### src/rtl/riscv_cache_tag_hs_if.sv
// Handshake bus of the cache tag stage.
//  Upstream   : flush_i, req_i/rdy_o, phys_adr_i, size_i, lock_i, prot_i, we_i,
//               cacheflush_i, pagefault_i, d_i
//  Downstream : req_o/rdy_i, wreq_o, adr_o, size_o, lock_o, prot_o, we_o,
//               cacheflush_o, pagefault_o, be_o, q_o, misaligned_o
//  slave  : the tag stage view
//  master : the environment (setup stage + hit/miss stage) view
// size codes: 0 BYTE, 1 HWORD, 2 WORD, 3 DWORD, others illegal.
interface riscv_cache_tag_hs_if #(
  parameter int XLEN = 32,
  parameter int PLEN = XLEN
);
  logic              flush_i;
  logic              req_i;
  logic              rdy_o;
  logic [PLEN-1:0]   phys_adr_i;
  logic [2:0]        size_i;
  logic              lock_i;
  logic [2:0]        prot_i;
  logic              we_i;
  logic              cacheflush_i;
  logic              pagefault_i;
  logic [XLEN-1:0]   d_i;

  logic              req_o;
  logic              rdy_i;
  logic              wreq_o;
  logic [PLEN-1:0]   adr_o;
  logic [2:0]        size_o;
  logic              lock_o;
  logic [2:0]        prot_o;
  logic              we_o;
  logic              cacheflush_o;
  logic              pagefault_o;
  logic [XLEN/8-1:0] be_o;
  logic [XLEN-1:0]   q_o;
  logic              misaligned_o;

  modport slave (
    input  flush_i, req_i, phys_adr_i, size_i, lock_i, prot_i, we_i,
           cacheflush_i, pagefault_i, d_i, rdy_i,
    output rdy_o, req_o, wreq_o, adr_o, size_o, lock_o, prot_o, we_o,
           cacheflush_o, pagefault_o, be_o, q_o, misaligned_o
  );

  modport master (
    output flush_i, req_i, phys_adr_i, size_i, lock_i, prot_i, we_i,
           cacheflush_i, pagefault_i, d_i, rdy_i,
    input  rdy_o, req_o, wreq_o, adr_o, size_o, lock_o, prot_o, we_o,
           cacheflush_o, pagefault_o, be_o, q_o, misaligned_o
  );
endinterface

### src/rtl/riscv_cache_tag_hs.sv
// Cache tag stage with valid/ready handshake.
//  Registers the core request for one cycle while tag/data RAMs are read and
//  produces byte enables, lane-replicated store data and an alignment error.
//  SKID=1: registered rdy_o and one skid entry (EMPTY/ONE/FULL).
//  SKID=0: rdy_o = rdy_i | ~req_o, no skid entry.
// Ports:
//  clk_i, rst_ni  clock, async active-low reset
//  bus            riscv_cache_tag_hs_if.slave (request in, response out)
//  core_tag_o     tag field of phys_adr_i, combinational for the RAM compare

// One byte lane: byte enable and replicated store byte.
module riscv_cache_tag_hs_lane #(
  parameter int LANE = 0,
  parameter int NB   = 4
) (
  input  logic [2:0]            size_i,
  input  logic [$clog2(NB)-1:0] off_i,
  input  logic                  mis_i,
  input  logic [7:0]            b_byte_i,   // d byte 0
  input  logic [7:0]            b_hword_i,  // d byte LANE%2
  input  logic [7:0]            b_word_i,   // d byte LANE%4
  input  logic [7:0]            b_own_i,    // d byte LANE
  output logic                  be_o,
  output logic [7:0]            q_o
);
  logic [3:0] span;

  always_comb begin
    span = 4'd0;
    q_o  = b_own_i;
    case (size_i)
      3'b000:  begin span = 4'd1; q_o = b_byte_i;  end
      3'b001:  begin span = 4'd2; q_o = b_hword_i; end
      3'b010:  begin span = 4'd4; q_o = b_word_i;  end
      3'b011:  span = 4'd8;
      default: ;
    endcase
    be_o = !mis_i && (LANE >= int'(off_i)) && (LANE < int'(off_i) + int'(span));
  end
endmodule

module riscv_cache_tag_hs #(
  parameter  int XLEN          = 32,
  parameter  int PLEN          = XLEN,
  parameter  int SIZE          = 64,
  parameter  int BLOCK_SIZE    = XLEN,
  parameter  int WAYS          = 2,
  parameter  int SKID          = 1,
  localparam int BLK_OFFS_BITS = $clog2(BLOCK_SIZE/8),
  localparam int IDX_BITS      = $clog2(SIZE*1024/(BLOCK_SIZE/8)/WAYS),
  localparam int TAG_BITS      = PLEN - IDX_BITS - BLK_OFFS_BITS
) (
  input  logic                clk_i,
  input  logic                rst_ni,
  riscv_cache_tag_hs_if.slave bus,
  output logic [TAG_BITS-1:0] core_tag_o
);
  localparam int NB   = XLEN/8;
  localparam int OFFW = $clog2(NB);

  localparam logic [2:0] SZ_BYTE  = 3'b000;
  localparam logic [2:0] SZ_HWORD = 3'b001;
  localparam logic [2:0] SZ_WORD  = 3'b010;
  localparam logic [2:0] SZ_DWORD = 3'b011;

  typedef struct packed {
    logic [PLEN-1:0] adr;
    logic [2:0]      size;
    logic            lock;
    logic [2:0]      prot;
    logic            we;
    logic            cacheflush;
    logic            pagefault;
    logic [NB-1:0]   be;
    logic [XLEN-1:0] q;
    logic            mis;
  } pl_t;

  typedef enum logic [1:0] {ST_EMPTY, ST_ONE, ST_FULL} state_t;

  state_t               state, nxt;
  pl_t                  in_pl, out_q, skid_q;
  logic                 mis, rdy, rdy_q, req_o;
  logic                 in_xfer, out_xfer;
  logic                 load_out, load_skid, skid_to_out;
  logic [NB-1:0]        be;
  logic [NB-1:0][7:0]   q;

  assign core_tag_o = bus.phys_adr_i[PLEN-1 -: TAG_BITS];

  // DWORD only exists on a 64-bit datapath; unknown size codes are errors.
  always_comb begin
    mis = 1'b1;
    case (bus.size_i)
      SZ_BYTE:  mis = 1'b0;
      SZ_HWORD: mis = bus.phys_adr_i[0];
      SZ_WORD:  mis = |bus.phys_adr_i[1:0];
      SZ_DWORD: mis = (XLEN == 64) ? |bus.phys_adr_i[2:0] : 1'b1;
      default:  mis = 1'b1;
    endcase
  end

  for (genvar k = 0; k < NB; k++) begin : g_lane
    riscv_cache_tag_hs_lane #(.LANE(k), .NB(NB)) u_lane (
      .size_i    (bus.size_i),
      .off_i     (bus.phys_adr_i[OFFW-1:0]),
      .mis_i     (mis),
      .b_byte_i  (bus.d_i[7:0]),
      .b_hword_i (bus.d_i[8*(k%2) +: 8]),
      .b_word_i  (bus.d_i[8*(k%4) +: 8]),
      .b_own_i   (bus.d_i[8*k +: 8]),
      .be_o      (be[k]),
      .q_o       (q[k])
    );
  end

  always_comb begin
    in_pl.adr        = bus.phys_adr_i;
    in_pl.size       = bus.size_i;
    in_pl.lock       = bus.lock_i;
    in_pl.prot       = bus.prot_i;
    in_pl.we         = bus.we_i;
    in_pl.cacheflush = bus.cacheflush_i;
    in_pl.pagefault  = bus.pagefault_i;
    in_pl.be         = be;
    in_pl.q          = q;
    in_pl.mis        = mis;
  end

  // Handshake
  assign req_o    = (state != ST_EMPTY);
  assign rdy      = (SKID != 0) ? rdy_q : (bus.rdy_i | ~req_o);
  assign in_xfer  = bus.req_i & rdy;
  assign out_xfer = req_o & bus.rdy_i;

  // With SKID=0 rdy already implies the output slot drains, so FULL is unreachable.
  always_comb begin
    nxt         = state;
    load_out    = 1'b0;
    load_skid   = 1'b0;
    skid_to_out = 1'b0;
    case (state)
      ST_EMPTY: if (in_xfer) begin nxt = ST_ONE; load_out = 1'b1; end
      ST_ONE: begin
        if (in_xfer && out_xfer) load_out = 1'b1;
        else if (in_xfer) begin nxt = ST_FULL; load_skid = 1'b1; end
        else if (out_xfer) nxt = ST_EMPTY;
      end
      ST_FULL: if (out_xfer) begin nxt = ST_ONE; skid_to_out = 1'b1; end
      default: nxt = ST_EMPTY;
    endcase
    // flush beats any transfer in the same cycle
    if (bus.flush_i) begin
      nxt         = ST_EMPTY;
      load_out    = 1'b0;
      load_skid   = 1'b0;
      skid_to_out = 1'b0;
    end
  end

  always_ff @(posedge clk_i or negedge rst_ni) begin
    if (!rst_ni) begin
      state <= ST_EMPTY;
      rdy_q <= 1'b1;
    end else begin
      state <= nxt;
      rdy_q <= (nxt != ST_FULL);
    end
  end

  // Payload is qualified by state, so it is left unreset.
  always_ff @(posedge clk_i) begin
    if (load_out)         out_q <= in_pl;
    else if (skid_to_out) out_q <= skid_q;
    if (load_skid)        skid_q <= in_pl;
  end

  assign bus.rdy_o        = rdy;
  assign bus.req_o        = req_o;
  assign bus.wreq_o       = req_o & out_q.we & ~out_q.mis & ~out_q.pagefault;
  assign bus.adr_o        = out_q.adr;
  assign bus.size_o       = out_q.size;
  assign bus.lock_o       = out_q.lock;
  assign bus.prot_o       = out_q.prot;
  assign bus.we_o         = out_q.we;
  assign bus.cacheflush_o = out_q.cacheflush;
  assign bus.pagefault_o  = out_q.pagefault;
  assign bus.be_o         = out_q.be;
  assign bus.q_o          = out_q.q;
  assign bus.misaligned_o = out_q.mis;
endmodule

### src/flat_wrapper.sv
// flat-port wrapper written by rule: the top's interface ports become plain ports
module riscv_cache_tag_hs_flat 
#(
  parameter  int XLEN          = 32,
  parameter  int PLEN          = XLEN,
  parameter  int SIZE          = 64,
  parameter  int BLOCK_SIZE    = XLEN,
  parameter  int WAYS          = 2,
  parameter  int SKID          = 1,
  localparam int BLK_OFFS_BITS = $clog2(BLOCK_SIZE/8),
  localparam int IDX_BITS      = $clog2(SIZE*1024/(BLOCK_SIZE/8)/WAYS),
  localparam int TAG_BITS      = PLEN - IDX_BITS - BLK_OFFS_BITS
)
  (clk_i, rst_ni, core_tag_o, bus_flush_i, bus_req_i, bus_phys_adr_i, bus_size_i, bus_lock_i, bus_prot_i, bus_we_i, bus_cacheflush_i, bus_pagefault_i, bus_d_i, bus_rdy_i, bus_rdy_o, bus_req_o, bus_wreq_o, bus_adr_o, bus_size_o, bus_lock_o, bus_prot_o, bus_we_o, bus_cacheflush_o, bus_pagefault_o, bus_be_o, bus_q_o, bus_misaligned_o);
  riscv_cache_tag_hs_if #(.XLEN(XLEN), .PLEN(PLEN)) bus_i ();
  input  logic clk_i;
  input  logic rst_ni;
  output logic [TAG_BITS-1:0] core_tag_o;
  input wire logic [$bits(bus_i.flush_i)-1:0] bus_flush_i;
  input wire logic [$bits(bus_i.req_i)-1:0] bus_req_i;
  input wire logic [$bits(bus_i.phys_adr_i)-1:0] bus_phys_adr_i;
  input wire logic [$bits(bus_i.size_i)-1:0] bus_size_i;
  input wire logic [$bits(bus_i.lock_i)-1:0] bus_lock_i;
  input wire logic [$bits(bus_i.prot_i)-1:0] bus_prot_i;
  input wire logic [$bits(bus_i.we_i)-1:0] bus_we_i;
  input wire logic [$bits(bus_i.cacheflush_i)-1:0] bus_cacheflush_i;
  input wire logic [$bits(bus_i.pagefault_i)-1:0] bus_pagefault_i;
  input wire logic [$bits(bus_i.d_i)-1:0] bus_d_i;
  input wire logic [$bits(bus_i.rdy_i)-1:0] bus_rdy_i;
  output wire logic [$bits(bus_i.rdy_o)-1:0] bus_rdy_o;
  output wire logic [$bits(bus_i.req_o)-1:0] bus_req_o;
  output wire logic [$bits(bus_i.wreq_o)-1:0] bus_wreq_o;
  output wire logic [$bits(bus_i.adr_o)-1:0] bus_adr_o;
  output wire logic [$bits(bus_i.size_o)-1:0] bus_size_o;
  output wire logic [$bits(bus_i.lock_o)-1:0] bus_lock_o;
  output wire logic [$bits(bus_i.prot_o)-1:0] bus_prot_o;
  output wire logic [$bits(bus_i.we_o)-1:0] bus_we_o;
  output wire logic [$bits(bus_i.cacheflush_o)-1:0] bus_cacheflush_o;
  output wire logic [$bits(bus_i.pagefault_o)-1:0] bus_pagefault_o;
  output wire logic [$bits(bus_i.be_o)-1:0] bus_be_o;
  output wire logic [$bits(bus_i.q_o)-1:0] bus_q_o;
  output wire logic [$bits(bus_i.misaligned_o)-1:0] bus_misaligned_o;
  assign bus_i.flush_i = bus_flush_i;
  assign bus_i.req_i = bus_req_i;
  assign bus_i.phys_adr_i = bus_phys_adr_i;
  assign bus_i.size_i = bus_size_i;
  assign bus_i.lock_i = bus_lock_i;
  assign bus_i.prot_i = bus_prot_i;
  assign bus_i.we_i = bus_we_i;
  assign bus_i.cacheflush_i = bus_cacheflush_i;
  assign bus_i.pagefault_i = bus_pagefault_i;
  assign bus_i.d_i = bus_d_i;
  assign bus_i.rdy_i = bus_rdy_i;
  assign bus_rdy_o = bus_i.rdy_o;
  assign bus_req_o = bus_i.req_o;
  assign bus_wreq_o = bus_i.wreq_o;
  assign bus_adr_o = bus_i.adr_o;
  assign bus_size_o = bus_i.size_o;
  assign bus_lock_o = bus_i.lock_o;
  assign bus_prot_o = bus_i.prot_o;
  assign bus_we_o = bus_i.we_o;
  assign bus_cacheflush_o = bus_i.cacheflush_o;
  assign bus_pagefault_o = bus_i.pagefault_o;
  assign bus_be_o = bus_i.be_o;
  assign bus_q_o = bus_i.q_o;
  assign bus_misaligned_o = bus_i.misaligned_o;
  riscv_cache_tag_hs #(.XLEN(XLEN), .PLEN(PLEN), .SIZE(SIZE), .BLOCK_SIZE(BLOCK_SIZE), .WAYS(WAYS), .SKID(SKID)) u_core (.clk_i(clk_i), .rst_ni(rst_ni), .bus(bus_i), .core_tag_o(core_tag_o));
endmodule
### config.mk
export PLATFORM = ihp-sg13g2
export DESIGN_NAME = riscv_cache_tag_hs_flat
export DESIGN_NICKNAME = d
export VERILOG_FILES = /design/src/rtl/riscv_cache_tag_hs_if.sv /design/src/rtl/riscv_cache_tag_hs.sv /design/src/flat_wrapper.sv
export SDC_FILE = /design/constraint.sdc
export NUM_CORES = 1
export LEC_CHECK = 0
export ABC_AREA = 1
export BUFFER_PORTS_ARGS = -buffer_cell sg13g2_buf_1
export CORE_MARGIN = 18
export CORE_UTILIZATION = 30
export CTS_BUF_LIST = sg13g2_buf_8 sg13g2_buf_16
export DETAILED_ROUTE_END_ITERATION = 7
export PLACE_DENSITY = 0.55
export SLEW_MARGIN = 20
export SYNTH_ARGS = -nofsm -noshare
export SYNTH_HDL_FRONTEND = slang
export SYNTH_HIERARCHICAL = 1
export SYNTH_SLANG_ARGS = --single-unit
### constraint.sdc
create_clock -name clk_i -period 1.3 [get_ports clk_i]
set_input_delay 0.13 -clock clk_i [delete_from_list [all_inputs] [get_ports clk_i]]
set_output_delay 0.13 -clock clk_i [all_outputs]
set_load 0.005 [all_outputs]
### Yosys cells after proc, flatten, opt, wreduce, memory -nomap -nowiden

Index checks and enable logic that the tools add are counted.

| cells by class | value |
|---|---|
| shift-type cells | 0 |
| divide/modulo/power cells | 0 |
| multipliers | 0 |
| bitwise logic cells | 7 |
| multiplexer cells | 24 |
| $lt $le $gt $ge | 7 |
| add/subtract/negate cells | 1 |
| reduce and logical (&&, ||, !) cells | 15 |
| equal/unequal tests | 6 |

Operators by type and width:

| cell | number |
|---|---|
| 79-bit 2-to-1 mux | 2 |
| 3-bit by 32-bit < comparator with 1-bit output (first input constant) | 2 |
| 2-bit by 32-bit < comparator with 1-bit output (first input constant) | 1 |
| 8-bit 2-to-1 mux | 2 |
| 4-bit one-hot mux with 4 select lines | 1 |
| 8-bit one-hot mux with 2 select lines | 1 |
| 2-bit 2-to-1 mux | 6 |
| 1-bit 2-to-1 mux | 9 |
| 1-bit logical AND | 8 |
| 3-bit by 2-bit == test with 1-bit output (second input constant) | 2 |
| 2-bit one-hot mux with 3 select lines | 1 |
| 2-bit by 4-bit adder with 5-bit output | 1 |
| 1-bit bitwise AND | 5 |
| 1-bit by 5-bit < comparator with 1-bit output (first input constant) | 1 |
| 1-bit by 2-bit greater-or-equal comparator with 1-bit output (first input constant) | 2 |
| 2-bit nonzero test | 2 |
| 2-bit OR reduction | 2 |
| 3-bit by 1-bit == test with 1-bit output (second input constant) | 1 |
| 3-bit zero test | 1 |
| 1-bit one-hot mux with 3 select lines | 1 |
| 2-bit by 1-bit == test with 1-bit output (second input constant) | 1 |
| 2-bit == test (second input constant) | 1 |
| 2-bit greater-or-equal comparator (first input constant) | 1 |
| 2-bit zero test | 1 |
| 4 further kinds | 5 |

| word-level totals | value |
|---|---|
| register bits after elaboration | 161 |
| input port bits | 79 |
| memory bits (writable) | 0 |
| bits in latches | 0 |
| ROM bits | 0 |
| logic and storage cells | 82 |
| memories | 0 |
| output and inout bits | 99 |

### Depth between registers and ports, before layout

| depth | value |
|---|---|
| word-level depth | 8 |
| mapped depth | 12 |
| mapped depth without buffers | 10 |

### Hierarchy

Netlist, hierarchy kept.

Modules (own cells, without submodules):

| module | seq. area each (µm²) | times used | area an instance (µm²) | cells each |
|---|---|---|---|---|
| riscv_cache_tag_hs | 7887.2 | 1 | 14384.6 | 985 |
| riscv_cache_tag_hs_lane (u_core.g_lane[3].u_lane) | 0.0 | 1 | 564.3 | 66 |
| riscv_cache_tag_hs_lane (u_core.g_lane[1].u_lane) | 0.0 | 1 | 555.2 | 65 |
| riscv_cache_tag_hs_lane (u_core.g_lane[0].u_lane) | 0.0 | 1 | 546.1 | 64 |
| riscv_cache_tag_hs_lane (u_core.g_lane[2].u_lane) | 0.0 | 1 | 466.0 | 50 |

### Least setup slack after synthesis

OpenSTA, ideal clock, no wires.

| path | value |
|---|---|
| path kind | flip-flop to flip-flop |
| start | register u_core.state[0] |
| end | register u_core.out_q (netlist bit u_core/bus.be_o[0]) |
| arrival | 892 ps |
| buffers on the path | 4 |
| cell stages (with the launch flop) | 13 |
| period minus slack after synthesis | 1008 ps |
| required time | 1184 ps |
| library setup time | 116 ps |
| setup slack | 292 ps |
| cell sequence | dfrbpq_1 -> inv_1 -> nor2_2 -> nand3_1 -> nand2_1 -> buf_8 -> nand2_2 -> buf_4 -> buf_16 -> buf_16 -> nand2_2 -> nand2_2 -> nand2_1 |

| between the ends | value |
|---|---|
| longest elaborated chain between the ends | 7 |
| elaborated cells between the ends (all ways) | 14 |
| those cells by class | eq/ne: 2; mux: 7; bitwise: 1; reduce/logical: 4 |

Ends and longest elaborated chain:

| item | RTL line | text |
|---|---|---|
| start: declaration | riscv_cache_tag_hs.sv:81 | `state_t state, nxt;` |
| start signal: assignment | riscv_cache_tag_hs.sv:166 | `state <= nxt;` |
| 2-bit nonzero test | riscv_cache_tag_hs.sv:131 | `assign req_o = (state != ST_EMPTY);` |
| 1-bit bitwise AND | riscv_cache_tag_hs.sv:134 | `assign out_xfer = req_o & bus.rdy_i;` |
| 1-bit logical AND | riscv_cache_tag_hs.sv:145 | `if (in_xfer && out_xfer) load_out = 1'b1;` |
| 1-bit 2-to-1 mux | riscv_cache_tag_hs.sv:145 |  |
| 1-bit one-hot mux with 2 select lines | riscv_cache_tag_hs.sv:142 | `case (state)` |
| 1-bit 2-to-1 mux | riscv_cache_tag_hs.sv:153 | `if (bus.flush_i) begin` |
| 79-bit 2-to-1 mux / 2-bit nonzero test (equally long branches) | - |  |
| end signal: assignment | riscv_cache_tag_hs.sv:173 | `if (load_out) out_q <= in_pl;` |
| end signal: assignment | riscv_cache_tag_hs.sv:174 | `else if (skid_to_out) out_q <= skid_q;` |
| end: declaration | riscv_cache_tag_hs.sv:82 | `pl_t in_pl, out_q, skid_q;` |

Several ways; a longest one is shown, not always the timed one.
A chain may end at the register's enable or synchronous reset.

### Final worst setup path

| path | value |
|---|---|
| start | register u_core.state[1] |
| end | register u_core.out_q (netlist bit u_core/bus.q_o[1]) |

Same word-level chain as after synthesis.

==> flow_summary.json <==
{
  "insertion_delay_ps": 380,
  "maxUsedRoutingLayer": "Metal5",
  "cts-root-buf": "buf_8",
  "ys_top_cells_by_area": "dfrbpq_1 (48%), nand2_1 (22%), nor2b_1 (5.9%), nand3_1 (4.4%), o21ai_1 (4.4%)",
  "synth-seq-cells": 161,
  "max-slew-margin-rel": 0.9127,
  "wl_um": 37390,
  "r2r_cells": 10,
  "dieHeight_um": 270.6,
  "worst_pin_slew_ps": 218.8,
  "dp_hpwl_um": 29190,
  "finalClockSkew_ps": 9.951,
  "cts.htree.levels": 5,
  "core_sq_um": 54010,
  "syn_to_final_growth_pct": 30.42,
  "vias": 8481,
  "diodes": 0,
  "tap_cells": 0,
  "antenna_found_initial": 0,
  "status": "finished with violations",
  "drtIter0Drc": 394,
  "drt_first_pass_iters": 4,
  "start_util": 0.3058,
  "port_buffers": 177,
  "rows": 61,
  "finalPower_mw": 16.08,
  "hold_viol": 0,
  "synth_top_area_share": 0.4775,
  "metal3WireLength_um": 17940,
  "cp-start-kind": "flip-flop",
  "place.gp.congestion": 0.5506,
  "maxSlewViolCount": 0,
  "yosys_warnings": 8,
  "dr_wl_metal4_um": 283,
  "max_freq_mhz": 843.3,
  "hold_path_class": "input pin to flip-flop",
  "fin_crit_sh": 0.9122,
  "synth_area_sq_um": 16520,
  "grt_max_degree": 17,
  "pre_cts_slack_ps": -34.21,
  "path_class": "flip-flop to flip-flop",
  "io_pins": 178,
  "fin_ws_ps": 114.2,
  "rsz0062_at_grt": "yes",
  "required_ps": 1550,
  "powerDensity_nw_per_um2": 746.5,
  "wirelength_metal2_um": 19160,
  "die_w_um": 270.6,
  "syn_inst": 1230,
  "setup_violations": 0,
  "cts_tree": "built",
  "grt_overflow_total": 0,
  "cap_viol_max_count": 0,
  "drv_fanout": 1,
  "cts_inserted_buffers": 49,
  "finalHoldWorstSlack_ps": 67.31,
  "crit_fanout": 8,
  "yosysSeqAreaShare": 0.4775,
  "syn-mean-instance-area_sq_um": 13.43,
  "synth_area_leader_cell": "dfrbpq_1",
  "grt_pass1_vias": 8786,
  "vias_per_cell": 4.980,
  "grtUsageTotal": 0.06735,
  "min_path_cells": 4,
  "end_kind": "flip-flop",
  "power.leakage_nw": 2137,
  "ant_nets": 0,
  "grt_pass1_wl_um": 57750,
  "synth_cell_types": 29,
  "die_area_sq_um": 73240,
  "violations": "fanout limit",
  "wire_per_inst_um": 21.96,
  "crit_arrival_ps": 1440,
  "path_clk_slew_ps": 30,
  "drc": 0,
  "fin_nets": 1783,
  "synth_ff_type": "dfrbpq_1",
  "peakVddDrop_v": 0.01166,
  "cts.sinks": 161,
  "period_needed_ps": 1186,
  "clk_path_buf_depth": 3,
  "drive_above_1_share": 0.09102
}
## metal layers
metal / GRT usage / vias to the layer above
Metal1: - / 4705
Metal2: 0.1537 / 3687
Metal3: 0.1185 / 82
Metal4: 0.0002934 / 7
Metal5: 0 / -
## final cells by class
cell class | count | area (sq um)
clock buffer | 49 | 1504
multi-input combinational | 897 | 7285
clock inverter | 1 | 5.443
tie | 158 | 1147
sequential | 161 | 7887
fill | 3492 | 32470
inverter | 92 | 508.0
timing repair buffer | 345 | 3204
## cells in the mapped netlist (2+ instances only)
cell,number
nand2_1,501
dfrbpq_1,161
nor2b_1,107
inv_1,90
nand3_1,81
o21ai_1,80
nor2_1,55
buf_1,35
nand2_2,31
buf_2,28
a21oi_1,13
buf_4,9
a22oi_1,7
buf_8,5
nor2_2,5
a21oi_2,4
nor4_1,3
a21o_1,2
buf_16,2
nor3_2,2
## worst max-delay path: stages (launching register included)
cell and delay, ps:
dfrbpq_1 200, nor2b_1 150, nand2_2 80, nor2_2 90, buf_8 110, buf_8 80, buf_1 110, nand2_1 60
nand2_1 40, nand2_1 80, nand2_1 50
## path summary, 6_finish.rpt
kind	start	end	slack, ps
max	u_core/state[1]$_DFF_PN0_	u_core/bus.q_o[1]$_DFFE_PP_	110
min	bus_rdy_i	u_core/state[0]$_DFF_PN0_	70
max reg2reg	u_core/state[1]$_DFF_PN0_	u_core/bus.q_o[1]$_DFFE_PP_	110
min reg2reg	u_core/skid_q[51]$_DFFE_PP_	u_core/skid_q[51]$_DFFE_PP_	290
max in group asynchronous	rst_ni	u_core/bus.rdy_o$_DFF_PN1_	880
min in group asynchronous	rst_ni	u_core/state[0]$_DFF_PN0_	390
## placed cells by master (no fill, tap or decap), types with 2 or more instances in the layout
cell type      instances
nor4_1                 3
nor2b_1              107
a21oi_1               13
a21oi_2                4
nor2_1                54
inv_1                 91
a21o_1                 2
dfrbpq_1             161
buf_1                250
o21ai_1               80
nor2_2                 6
nand2_2               35
buf_16                16
nand2_1              497
tiehi                158
a22oi_1                7
buf_2                 28
nor3_2                 2
buf_4                 17
nand3_1               81
dlygate4sd3_1         40
buf_8                 43
## through the flow
stage	instance area [sq um]	instances	setup TNS, ps	util
5_1_grt	21540	1703	-20.18	0.3988
3_3_place_gp	19300	1611	-0.9014	0.3574
4_1_cts	21460	1701	0	0.3974
2_1_floorplan	17660	1387	0	-
3_5_place_dp	19300	1611	-192.1	0.3574
6_report	21540	1703	0	0.3988
## kinds of logic (layout without fill, tap and decap cells)
family	Yosys count	in the layout	synth area share
xor+xnor	1	1	0.0008788
other cells	1	158	0.0004394
flops	161	161	0.4775
simple gates	790	790	0.3783
buf+inv	171	487	0.08206
compound gates	106	106	0.06073
## report_power, final
group	internal [mW]	switching, mW
clock	3.65	1.73
combinational	0.901	1.11
sequential	8.29	0.393
total	12.8	3.23
## sequential cells by signal, indices dropped and copies added, names as in the netlist, 2 cells and up
name and cells:
u_core/bus.q_o 32, u_core/skid_q 79, u_core/bus.be_o 4, u_core/bus.adr_o 32
u_core/state 2, u_core/bus.prot_o 3, u_core/bus.size_o 3
## repair_timing
| item | 4_1_cts | 5_1_grt |
|---|---|---|
| setup buffers | 0 | 2 |
| hold buffers | 40 | 0 |
| gates resized for setup | 0 | 15 |
| hold endpoints to repair | 43 | 0 |
| endpoints found under the setup margin | 0 | 101 |
No activity file was read; power rests on OpenSTA's default activity.
